$ cat src/rtl/spi_slave.sv
// spi_slave: SPI mode-0 responder with oversampled pins and a one-deep transmit holding register.
// Define SPI_SLAVE_WORD_EN to add the fast input selecting 32-bit LSByte-first frames.
module spi_slave #(
    parameter int SYNC_STAGES = 2
) (
    input  logic        clk,
    input  logic        rst,
    input  logic        SS,
    input  logic        SCLK,
    input  logic        MOSI,
    output logic        MISO,
    output logic        MISO_oe,
    input  logic [31:0] dataTx,
    input  logic        load,
    output logic        txEmpty,
    output logic [31:0] dataRx,
    output logic        rxValid,
    input  logic        rxAck,
`ifdef SPI_SLAVE_WORD_EN
    input  logic        fast,
`endif
    output logic        overrun
);
`ifdef SPI_SLAVE_WORD_EN
    localparam int CW = 5;
`else
    localparam int CW = 3;
`endif

    logic [SYNC_STAGES-1:0] sclk_sync_q, mosi_sync_q, ss_sync_q;
    logic                   sclk_dly_q, ss_dly_q;
    logic                   sel_q, sel_d;
    logic [CW-1:0]          bitcnt_q, bitcnt_d;
    logic [31:0]            tx_q, tx_d, hold_q, hold_d, data_rx_q, data_rx_d;
    logic [30:0]            rx_q, rx_d;
    logic                   tx_full_q, tx_full_d, rx_valid_q, rx_valid_d, overrun_q, overrun_d;
    logic                   sclk_s, mosi_s, ss_s, rise, fall, ss_start, active;
    logic                   last, reload, done, wd;
    logic [31:0]            rx_new, tx_fmt;

    function automatic logic [31:0] bswap(input logic [31:0] x);
        return {x[7:0], x[15:8], x[23:16], x[31:24]};
    endfunction

    assign sclk_s   = sclk_sync_q[SYNC_STAGES-1];
    assign mosi_s   = mosi_sync_q[SYNC_STAGES-1];
    assign ss_s     = ss_sync_q[SYNC_STAGES-1];
    assign rise     = sclk_s & ~sclk_dly_q;
    assign fall     = ~sclk_s & sclk_dly_q;
    assign ss_start = ~ss_s & ss_dly_q;
    assign active   = sel_q & ~ss_s;

`ifdef SPI_SLAVE_WORD_EN
    logic fast_q;
    assign wd   = ss_start ? fast : fast_q;
    assign last = bitcnt_q == (wd ? 5'd31 : 5'd7);
    always_ff @(posedge clk or posedge rst)
        if (rst) fast_q <= 1'b0;
        else if (ss_start) fast_q <= fast;
`else
    assign wd   = 1'b0;
    assign last = bitcnt_q == 3'd7;
`endif

    // Word frames are byte-swapped so both directions can shift MSbit first from bit 31.
    assign reload = ss_start | (active & fall & (bitcnt_q == '0));
    assign done   = active & rise & last;
    assign rx_new = {rx_q, mosi_s};
    assign tx_fmt = wd ? bswap(hold_q) : {hold_q[7:0], 24'hFF_FFFF};

    always_comb begin
        sel_d      = ss_start | active;
        bitcnt_d   = !active ? '0 : rise ? (last ? '0 : bitcnt_q + CW'(1)) : bitcnt_q;
        tx_d       = reload ? (tx_full_q ? tx_fmt : '1) : (active & fall) ? {tx_q[30:0], 1'b1} : tx_q;
        rx_d       = (active & rise) ? rx_new[30:0] : rx_q;
        data_rx_d  = done ? (wd ? bswap(rx_new) : {24'b0, rx_new[7:0]}) : data_rx_q;
        rx_valid_d = done | (rx_valid_q & ~rxAck);
        overrun_d  = done ? (overrun_q | rx_valid_q) : (overrun_q & ~rxAck);
        tx_full_d  = reload ? load : (tx_full_q | load);
        hold_d     = (load & (reload | ~tx_full_q)) ? dataTx : hold_q;
    end

    always_ff @(posedge clk or posedge rst) begin
        if (rst) begin
            sclk_sync_q <= '0;
            mosi_sync_q <= '0;
            ss_sync_q   <= '0;
            sclk_dly_q  <= 1'b0;
            ss_dly_q    <= 1'b0;
            sel_q       <= 1'b0;
            bitcnt_q    <= '0;
            tx_q        <= '1;
            rx_q        <= '0;
            hold_q      <= '0;
            data_rx_q   <= '0;
            tx_full_q   <= 1'b0;
            rx_valid_q  <= 1'b0;
            overrun_q   <= 1'b0;
        end else begin
            sclk_sync_q <= {sclk_sync_q[SYNC_STAGES-2:0], SCLK};
            mosi_sync_q <= {mosi_sync_q[SYNC_STAGES-2:0], MOSI};
            ss_sync_q   <= {ss_sync_q[SYNC_STAGES-2:0], SS};
            sclk_dly_q  <= sclk_s;
            ss_dly_q    <= ss_s;
            sel_q       <= sel_d;
            bitcnt_q    <= bitcnt_d;
            tx_q        <= tx_d;
            rx_q        <= rx_d;
            hold_q      <= hold_d;
            data_rx_q   <= data_rx_d;
            tx_full_q   <= tx_full_d;
            rx_valid_q  <= rx_valid_d;
            overrun_q   <= overrun_d;
        end
    end

    assign MISO    = sel_q ? tx_q[31] : 1'b1;
    assign MISO_oe = sel_q;
    assign txEmpty = ~tx_full_q;
    assign dataRx  = data_rx_q;
    assign rxValid = rx_valid_q;
    assign overrun = overrun_q;
endmodule

$ cat config.mk
export PLATFORM = asap7
export DESIGN_NAME = spi_slave
export DESIGN_NICKNAME = d
export VERILOG_FILES = /design/src/rtl/spi_slave.sv
export SDC_FILE = /design/constraint.sdc
export NUM_CORES = 1
export LEC_CHECK = 0
export BUFFER_PORTS_ARGS = -buffer_cell BUFx2_ASAP7_75t_R
export CAP_MARGIN = 10
export CORE_UTILIZATION = 50
export CORNER = TC
export CTS_CLUSTER_SIZE = 20
export DETAILED_ROUTE_END_ITERATION = 12
export PLACE_DENSITY_LB_ADDON = 0.3
export SLEW_MARGIN = 25
export SYNTH_ARGS = -nofsm -noshare
export SYNTH_HDL_FRONTEND = slang
export SYNTH_SLANG_ARGS = --single-unit
$ cat constraint.sdc
# times in ps, capacitances in fF
create_clock -name clk -period 320 [get_ports clk]
set_clock_uncertainty 5 [all_clocks]
set_input_delay 64 -clock clk [delete_from_list [all_inputs] [get_ports clk]]
set_output_delay 64 -clock clk [all_outputs]
set_load 1 [all_outputs]
==> flow_metrics.tcl, run 1 <==
set metrics [dict create \
    outcome "completed" \
    crit_fanout 10 \
    p_leak_nw 23.81 \
    cpPeakStageDelay_ps 91 \
    crit_required_ps 350 \
    worst_slew_pin_slew_ps 164.3 \
    slew_headroom 0.4866 \
    final_cells 336 \
    worstSetupStartpointType "register" \
    layout_common_cells "46 x DFFASRHQNx1, 46 x TIEHIx1, 37 x BUFx2" \
    hp-start "rxAck" \
    maxSlewViolCount 0 \
    clock-sinks 46 \
    syn-cell-area_sq_um 32.09 \
    port_buffers 27 \
    timing.rr.start "bitcnt_q[0]$_DFFE_PP0P_" \
    irDropWorstVdd_mv 2.022 \
    rsz0062_at_grt "no" \
    reg2reg_slack_ps 20 \
    place_congestion 0.5232 \
    io_pins 76 \
    reg2regPathDepth 4 \
    r2r-end "dataRx[7]$_DFFE_PP0P_" \
    netlist_instances 196 \
    whs_endpoint "rxValid$_DFF_PP0_" \
    drive_gt1_frac 0.2518 \
    synth_comb_area_leader "compound AO/OA/AOI/OAI gates" \
    coreArea_sq_um 62.15 \
    drc 0 \
    rows 29 \
    firstDrtPassIters 2 \
    ys_seq_area_frac 0.5434 \
    cp-end-kind "register" \
    worstHoldPathCells 2 \
    grt_pass1_vias 1852 \
    fin_nets 317 \
    setup_tns_ps 0 \
    crit_chain "OR3x2 > OR5x1 > AND2x4 > AOI21x1" \
    grt_pass1_wl_um 802 \
    routed_wl_um 461 \
    hpwl_um 352.5 \
    cts-buffers-inserted 5 \
    clock_tree.root_cell "BUFx2" \
    holdWs_ps 10.52 \
    drtAntennaViolNets 0 \
    cap_viol_max_count 0 \
    start_util 0.5163 \
    synthDistinctLibCells 30 \
    synth_xor_area_frac 0.004998 \
    powerDensity_mw_per_mm2 8097 \
    clkTransAtPathRegs_ps 36 \
    period_share 0.9373 \
    cp_data_arrival_time_ps 330 \
    hold_violations 0 \
    synthToLayoutAreaGrowth_pct 17.49 \
    synth_fa_ha_area_frac 0 \
    vias 1942 \
    die_y_um 10.01 \
    die_w_um 10.01 \
    finalInstanceArea_sq_um 37.70 \
    grt-ovfl-total 0 \
    report.final.setup_viol 0 \
    slowest_stage "OR5x1" \
    yosys.area_share.simple 0.1654 \
    vias_per_cell 5.780 \
    track_usage 0.06208 \
    clk_latency_ps 54 \
    synth-compound-area-share 0.1876 \
    critPathKind "register to register" \
    dp.cells 326 \
    hold_path.class "input pin to register" \
    fmax_mhz 3334 \
    dpl_cell_area_sq_um 36.97 \
    cts_tree "built" \
    diodes 0 \
    htree_levels 2 \
    drt_iter0_markers 83 \
    dp_slack_ps 22.11 \
    cts_resized 0 \
    grt_max_degree 36 \
    timing.final.ws_setup_ps 20.07 \
    syn_avg_cell_area_sq_um 0.1637 \
    period_needed_ps 299.9 \
    synth.ff_latch_count 46 \
    yosys_warnings 1 \
    detail_route.wl_per_cell_um 1.372 \
    fp.dieArea_sq_um 100.2 \
    cts_buffer_depth 2 \
]
## logic make-up after synthesis
family / Yosys count
flops: 46
compound gates: 48
other cells: 2
buf+inv: 48
simple gates: 51
xor+xnor: 1
## power breakdown
| group | leakage (nW) | internal [mW] | switching, mW | total [mW] |
|---|---|---|---|---|
| combinational | 15.4 | 0.0224 | 0.0304 | 0.0529 |
| clock | 0.477 | 0.0221 | 0.0486 | 0.0707 |
| sequential | 7.91 | 0.161 | 0.0208 | 0.182 |
| total | 23.8 | 0.205 | 0.0998 | 0.305 |
## synth_stat cells (all sizes together)
library cell / number / area, sq um
AND4: 1 / 0.1021
AND3: 11 / 0.9623
TIEHI: 1 / 0.04374
OAI22: 7 / 1.021
AO22: 7 / 0.9185
TIELO: 1 / 0.04374
AO21: 3 / 0.2770
XOR2: 1 / 0.1604
AOI22: 8 / 1.166
OA21: 3 / 0.3062
AND2: 17 / 1.954
NOR2: 9 / 0.8456
OR4: 3 / 0.3062
DFFASRHQN: 46 / 17.44
AOI21: 17 / 1.983
BUF: 27 / 2.114
INV: 21 / 0.9623
OR3: 2 / 0.1895
NAND2: 5 / 0.5540
NAND3: 1 / 0.1604
OR5: 2 / 0.2333
OAI21: 3 / 0.3499
## area by class of cell
class	instances	area (sq um)
Fill cell	355	24.45
Sequential cell	46	17.44
Multi-Input combinational cell	100	11.49
Tie cell	70	3.062
Timing Repair Buffer	34	2.537
Tap cell	58	1.691
Inverter	21	0.9769
Clock buffer	7	0.5103
## per-layer routing
metal  part of all wire  wire (um)  vias up  global-route usage
M7                    0          0        -                   0
M6                    0          0        0                   0
M5                0.048         22        0             0.02511
M4                 0.13         61       25             0.03551
M3                 0.44        203      118              0.1113
M2                 0.38        174     1071              0.1361
M1                    -          -      728                   -
## sequential cells by signal (all words and copies together) (netlist names), 2 cells and up
| name | cells |
|---|---|
| rx_q | 7 |
| dataRx | 8 |
| sclk_sync_q | 2 |
| hold_q | 8 |
| bitcnt_q | 3 |
| tx_q | 8 |
| ss_sync_q | 2 |
| mosi_sync_q | 2 |
## critical path, delay by kind of cell, from the launching register on
| kind | cells | cell delay [ps] |
|---|---|---|
| simple gates | 3 | 178 |
| compound gates | 1 | 12 |
| flops | 1 | 84 |
## worst max-delay path by stage
stage	cells after the start	start	to	slack [ps]
2_1_floorplan	1	rst	tx_q[24]$_DFFE_PP1P_	62
3_3_place_gp	4	bitcnt_q[0]$_DFFE_PP0P_	dataRx[0]$_DFFE_PP0P_	24
3_5_place_dp	4	bitcnt_q[0]$_DFFE_PP0P_	dataRx[5]$_DFFE_PP0P_	22
4_1_cts	4	bitcnt_q[0]$_DFFE_PP0P_	dataRx[7]$_DFFE_PP0P_	20
5_1_grt	4	bitcnt_q[0]$_DFFE_PP0P_	dataRx[7]$_DFFE_PP0P_	12
6_report	4	bitcnt_q[0]$_DFFE_PP0P_	dataRx[7]$_DFFE_PP0P_	20
## stage by stage
step	util	power [mW]
floorplan	-	0.2330
global placement	0.5949	0.2375
detailed placement	0.5949	0.2388
CTS	0.6066	0.3069
global route	0.6066	0.3177
finish	0.6066	0.3053
## timing repair
action,CTS,global route
hold buffers,3,0
setup buffers,0,0
hold endpoints to repair,3,0
(Power assumes the default switching activity.)
==> inputs of run 2 (changes only) <==
--- a/config.mk
+++ b/config.mk
@@ -6,11 +6,12 @@
 export NUM_CORES = 1
 export LEC_CHECK = 0
 export BUFFER_PORTS_ARGS = -buffer_cell BUFx2_ASAP7_75t_R
-export CAP_MARGIN = 10
+export CAP_MARGIN = 20
 export CORE_UTILIZATION = 50
 export CORNER = TC
 export CTS_CLUSTER_SIZE = 20
 export DETAILED_ROUTE_END_ITERATION = 12
+export GPL_TIMING_DRIVEN = 1
 export PLACE_DENSITY_LB_ADDON = 0.3
 export SLEW_MARGIN = 25
 export SYNTH_ARGS = -nofsm -noshare
==> constraint.sdc (replaced) <==
# times in ps, capacitances in fF
create_clock -name clk -period 360 [get_ports clk]
set_clock_uncertainty 5 [all_clocks]
set_input_delay 72 -clock clk [delete_from_list [all_inputs] [get_ports clk]]
set_output_delay 72 -clock clk [all_outputs]
set_load 1 [all_outputs]
==> flow_metrics.tcl, run 2 (synthesized netlist as in run 1, its figures left out) <==
set metrics [dict create \
    firstDrtPassIters 2 \
    finalInstanceArea_sq_um 37.56 \
    drt_iter0_markers 34 \
    period_needed_ps 303.0 \
    grt_pass1_vias 1787 \
    fin_util 0.6043 \
    detail_route.wl_per_cell_um 1.402 \
    holdWs_ps 4.817 \
    dp.cells 323 \
    p_leak_nw 23.66 \
    layout_common_cells "46 x DFFASRHQNx1, 46 x TIEHIx1, 32 x BUFx2" \
    vias 1869 \
    cp-end-kind "register" \
    power.share.clock 0.293 \
    grt-ovfl-total 0 \
    crit_fanout 10 \
    report.final.setup_viol 0 \
    slew_headroom 0.4472 \
    worst_slew_pin_slew_ps 176.9 \
    fin_nets 311 \
    power_switching_mw 0.09319 \
    worstSetupStartpointType "register" \
    die_y_um 10.01 \
    cts_buffer_depth 2 \
    fill_cells 336 \
    clk_latency_ps 56 \
    fp.dieArea_sq_um 100.2 \
    comb_power_share 0.157 \
    period_share 0.8416 \
    synthToLayoutAreaGrowth_pct 17.04 \
    cts_resized 0 \
    internal_power_mw 0.2006 \
    start_util 0.5163 \
    irDropWorstVdd_mv 2.103 \
    final_cells 331 \
    cp_data_arrival_time_ps 334 \
    setup_tns_ps 0 \
    place_congestion 0.5222 \
    track_usage 0.06206 \
    powerDensity_mw_per_mm2 7824 \
    critPathKind "register to register" \
    htree_levels 2 \
    hold_violations 0 \
    hpwl_um 354.4 \
    cap_viol_max_count 0 \
    rsz0062_at_grt "no" \
    hold_buffers 0 \
    p_sw_frac 0.3171 \
    cts_setup_buffers 0 \
    multi_input_area_sq_um 11.49 \
    seq_power_share 0.549 \
    clkTransAtPathRegs_ps 39 \
    crit_required_ps 391 \
    grt_pass1_wl_um 800 \
    port_buffers 27 \
    cts-buffers-inserted 5 \
    coreArea_sq_um 62.15 \
    drtAntennaViolNets 0 \
    timing.final.ws_setup_ps 57.03 \
    diodes 0 \
    drive_gt1_frac 0.2381 \
    clock_tree.root_cell "BUFx2" \
    grt_max_degree 36 \
    dpl_cell_area_sq_um 36.71 \
    io_pins 76 \
    routed_wl_um 464 \
    maxSlewViolCount 0 \
    drc 0 \
    fmax_mhz 3301 \
    outcome "completed" \
    clock-sinks 46 \
    rows 29 \
    hold_path.class "input pin to register" \
    dp_slack_ps 58.11 \
    cts_tree "built" \
    power.total_mw 0.2939 \
    die_w_um 10.01 \
    regArea_sq_um 17.44 \
    vias_per_cell 5.647 \
]
==> run 2: changes by cell type in the layout (fill, tap and decap cells not counted) <==
cell	delta
BUFx10	+2
BUFx3	-3
BUFx2	-5
INVx3	+1
==> run 2: critical path, cell delays in order, from the launching register on <==
cell and delay, ps:
DFFASRHQNx1 85, OR3x2 49, OR5x1 93, AND2x4 39, AOI21x1 12
==> run 2: cell type report <==
class	instances	area share
tap	58	0.04503
sequential	46	0.4643
inverter	21	0.02601
clock buffer	7	0.02057
timing repair buffer	28	0.05474
clock inverter	1	0.001941
tie	70	0.08152
multi-input combinational	100	0.3059
==> run 2: per-layer routing <==
metal  global-route usage  vias up  routed length (um)
M2                 0.1436     1022                 180
M7                      0        -                   0
M3                 0.1094      103                 211
M5                0.02468        0                  20
M6                      0        0                   0
M4                0.03020       27                  51
M1                      -      717                   -
==> run 2: worst paths after layout <==
check                                           end  cells after the start                    start  slack, ps
max                           dataRx[7]$_DFFE_PP0P_                      4  bitcnt_q[0]$_DFFE_PP0P_         57
min                        sclk_sync_q[0]$_DFF_PP0_                      1                     SCLK          5
max reg2reg                   dataRx[7]$_DFFE_PP0P_                      4  bitcnt_q[0]$_DFFE_PP0P_         57
min reg2reg                  ss_sync_q[1]$_DFF_PP0_                      1   ss_sync_q[0]$_DFF_PP0_         33
max in group asynchronous     dataRx[0]$_DFFE_PP0P_                      3                      rst        202
min in group asynchronous     dataRx[7]$_DFFE_PP0P_                      2                      rst         39
==> run 2: power groups by stage <==
stage	combinational [mW]	sequential (mW)	clock, mW
finish	0.0463	0.161	0.0862
global route	0.0496	0.163	0.0913
CTS	0.0461	0.161	0.0874
detailed placement	0.0462	0.166	0
global placement	0.0454	0.165	0
floorplan	0.0437	0.163	0
==> inputs of run 3 (changes only) <==
--- a/config.mk
+++ b/config.mk
@@ -5,9 +5,10 @@
 export SDC_FILE = /design/constraint.sdc
 export NUM_CORES = 1
 export LEC_CHECK = 0
+export ABC_AREA = 1
 export BUFFER_PORTS_ARGS = -buffer_cell BUFx2_ASAP7_75t_R
 export CAP_MARGIN = 20
-export CORE_UTILIZATION = 50
+export CORE_UTILIZATION = 48
 export CORNER = TC
 export CTS_CLUSTER_SIZE = 20
 export DETAILED_ROUTE_END_ITERATION = 12
==> constraint.sdc (replaced) <==
# times in ps, capacitances in fF
create_clock -name clk -period 240 [get_ports clk]
set_clock_uncertainty 5 [all_clocks]
set_input_delay 48 -clock clk [delete_from_list [all_inputs] [get_ports clk]]
set_output_delay 48 -clock clk [all_outputs]
set_load 1 [all_outputs]
==> flow_metrics.tcl, run 3 <==
set metrics [dict create \
    diodes 0 \
    crit_fanout 9 \
    syn-cell-area_sq_um 34.57 \
    rows 31 \
    io_pins 76 \
    clock_tree.root_cell "BUFx2" \
    synthDistinctLibCells 26 \
    htree_levels 2 \
    powerDensity_mw_per_mm2 10160 \
    yosys.area.top_type_share 0.5044 \
    routed_wl_um 512 \
    final_cells 397 \
    hpwl_um 395.8 \
    track_usage 0.05850 \
    firstDrtPassIters 2 \
    yosysMostFrequentCell "DFFASRHQNx1" \
    period_needed_ps 245.7 \
    period_share 1.024 \
    ys_top_cells_by_area "DFFASRHQNx1 50%, BUFx2 5.3%, NOR2x1 4.6%" \
    grt_max_degree 22 \
    worstSetupStartpointType "register" \
    cp_data_arrival_time_ps 280 \
    top_usage_layer "M3" \
    cp-end-kind "register" \
    fill_cells 405 \
    dp.cells 376 \
    vias 2065 \
    drive_gt1_frac 0.3015 \
    outcome "finished, violations left" \
    yosys_warnings 1 \
    reg2regPathDepth 9 \
    start_util 0.4903 \
    crit_required_ps 275 \
    die_w_um 10.49 \
    clkTransAtPathRegs_ps 41 \
    grt_pass1_wl_um 864 \
    ys_seq_area_frac 0.5044 \
    fin_util 0.6129 \
    m2_usage 0.1181 \
    critPathKind "register to register" \
    cts_buffer_depth 2 \
    netlist_instances 232 \
    grt-ovfl-total 0 \
    p_leak_nw 29.10 \
    irDropWorstVdd_mv 3.309 \
    drc 0 \
    async_reset_ff_frac 1.000 \
    grt_pass1_vias 2045 \
    timing.final.ws_setup_ps -5.723 \
    die_y_um 10.49 \
    power.total_mw 0.4391 \
    vias_per_cell 5.202 \
    synth_ff_type "DFFASRHQNx1" \
    report.final.setup_viol 25 \
    fmax_mhz 4070 \
    synth_top_cell_by_area "DFFASRHQNx1" \
    place_congestion 0.5084 \
    ys_top_cells_by_count "46 x DFFASRHQNx1, 33 x INVx1, 25 x BUFx2" \
    grtUsagem4 0.02682 \
    drt_iter0_markers 25 \
    dp_slack_ps -3.356 \
    cts-buffers-inserted 5 \
    cts_tree "built" \
    syn_avg_cell_area_sq_um 0.1490 \
    clk_latency_ps 56 \
    drtAntennaViolNets 0 \
    layout_common_cells "46 x DFFASRHQNx1, 46 x TIEHIx1, 39 x BUFx2" \
    clock-sinks 46 \
    slew_headroom 0.6756 \
    detail_route.wl_per_cell_um 1.290 \
    synthToLayoutAreaGrowth_pct 25.01 \
    hold_path.class "input pin to async pin" \
    regArea_sq_um 17.44 \
    violations "setup timing" \
    rsz0062_at_grt "yes" \
    hold_violations 0 \
    fp.dieArea_sq_um 110.0 \
    worst_slew_pin_slew_ps 103.8 \
    maxSlewViolCount 0 \
    grtUsagem3 0.1228 \
    fin_nets 373 \
    cap_viol_max_count 0 \
    coreArea_sq_um 70.51 \
    port_buffers 27 \
    multi_input_area_sq_um 13.60 \
    synth.ff_latch_count 46 \
]
-- run 3: cell count changes after synthesis, moves of 3 or more --
cell,before,now
AND2x4,8,0
AND3x1,11,0
AO21x1,2,17
AO22x1,7,1
AOI21x1,17,12
AOI22x1,8,1
INVx1,19,33
NAND2x1,3,14
NOR2x1,8,18
NOR2x2,1,10
NOR3x1,0,8
OAI21x1,3,12
OR4x1,3,0
-- run 3: per-layer routing --
layer  up-vias  routed length, um  part of all wire
M3          97                262              0.51
M5           0                 22             0.043
M4          31                 44             0.086
M1         828                  -                 -
M6           0                  0                 0
M2        1109                184              0.36
M7           -                  0                 0
-- run 3: logic make-up (layout without fill, tap and decap cells) --
logic type,count (synthesis),count (layout),share of synthesized area
other cells,2,70,0.002531
flops,46,46,0.5044
simple gates,65,66,0.2067
compound gates,52,52,0.1674
buf+inv,67,101,0.1189
-- run 3: final timing paths --
path	start	end	slack, ps
setup reg to reg	ss_sync_q[1]$_DFF_PP0_	hold_q[4]$_DFFE_PP0P_	-6
setup / recovery	ss_sync_q[1]$_DFF_PP0_	hold_q[4]$_DFFE_PP0P_	-6
min in group clk	dataTx[0]	hold_q[0]$_DFFE_PP0P_	3
hold reg to reg	mosi_sync_q[0]$_DFF_PP0_	mosi_sync_q[1]$_DFF_PP0_	40
hold / removal	rst	mosi_sync_q[0]$_DFF_PP0_	1
max in group asynchronous	rst	dataRx[3]$_DFFE_PP0P_	143
-- run 3: power by group --
part | leakage, nW | internal, mW | switching [mW]
registers | 7.64 | 0.203 | 0.0184
logic | 20.9 | 0.0476 | 0.0678
clock network | 0.588 | 0.0292 | 0.0732
total | 29.1 | 0.280 | 0.159
-- run 3: cell type report --
class / count / area share
clock buffer: 6 / 0.01012
clock inverter: 2 / 0.003711
inverter: 38 / 0.04487
multi-input combinational: 118 / 0.3148
sequential: 46 / 0.4035
tap: 62 / 0.04184
tie: 70 / 0.07085
timing repair buffer: 55 / 0.1103
-- run 3: critical path: stages (launching register included) --
cell and delay, ps:
DFFASRHQNx1 71, BUFx3 27, INVx5 9, NOR2x2 11, BUFx3 21, AOI21x1 13, OAI21x1 17, BUFx6f 26
AOI21x1 15, NOR2x2 13
-- run 3: what timing repair did --
item	4_1_cts	5_1_grt
gates cloned	0	2
endpoints found under the setup margin	16	30
pin swaps	0	1
gates resized for setup	3	13
setup buffers	1	2
hold buffers	7	1
endpoints found under the hold margin	4	1
-- run 3: through the flow --
step / hold slack, ps / setup TNS (ps) / area (sq um)
6_report: 1.035 / -63.90 / 43.22
3_5_place_dp: 43.51 / -29.19 / 40.66
2_1_floorplan: 32.62 / -196.4 / 37.63
5_1_grt: 0.2709 / -268.5 / 43.22
4_1_cts: 1.136 / -36.69 / 41.93
3_3_place_gp: 42.04 / -16.81 / 40.66
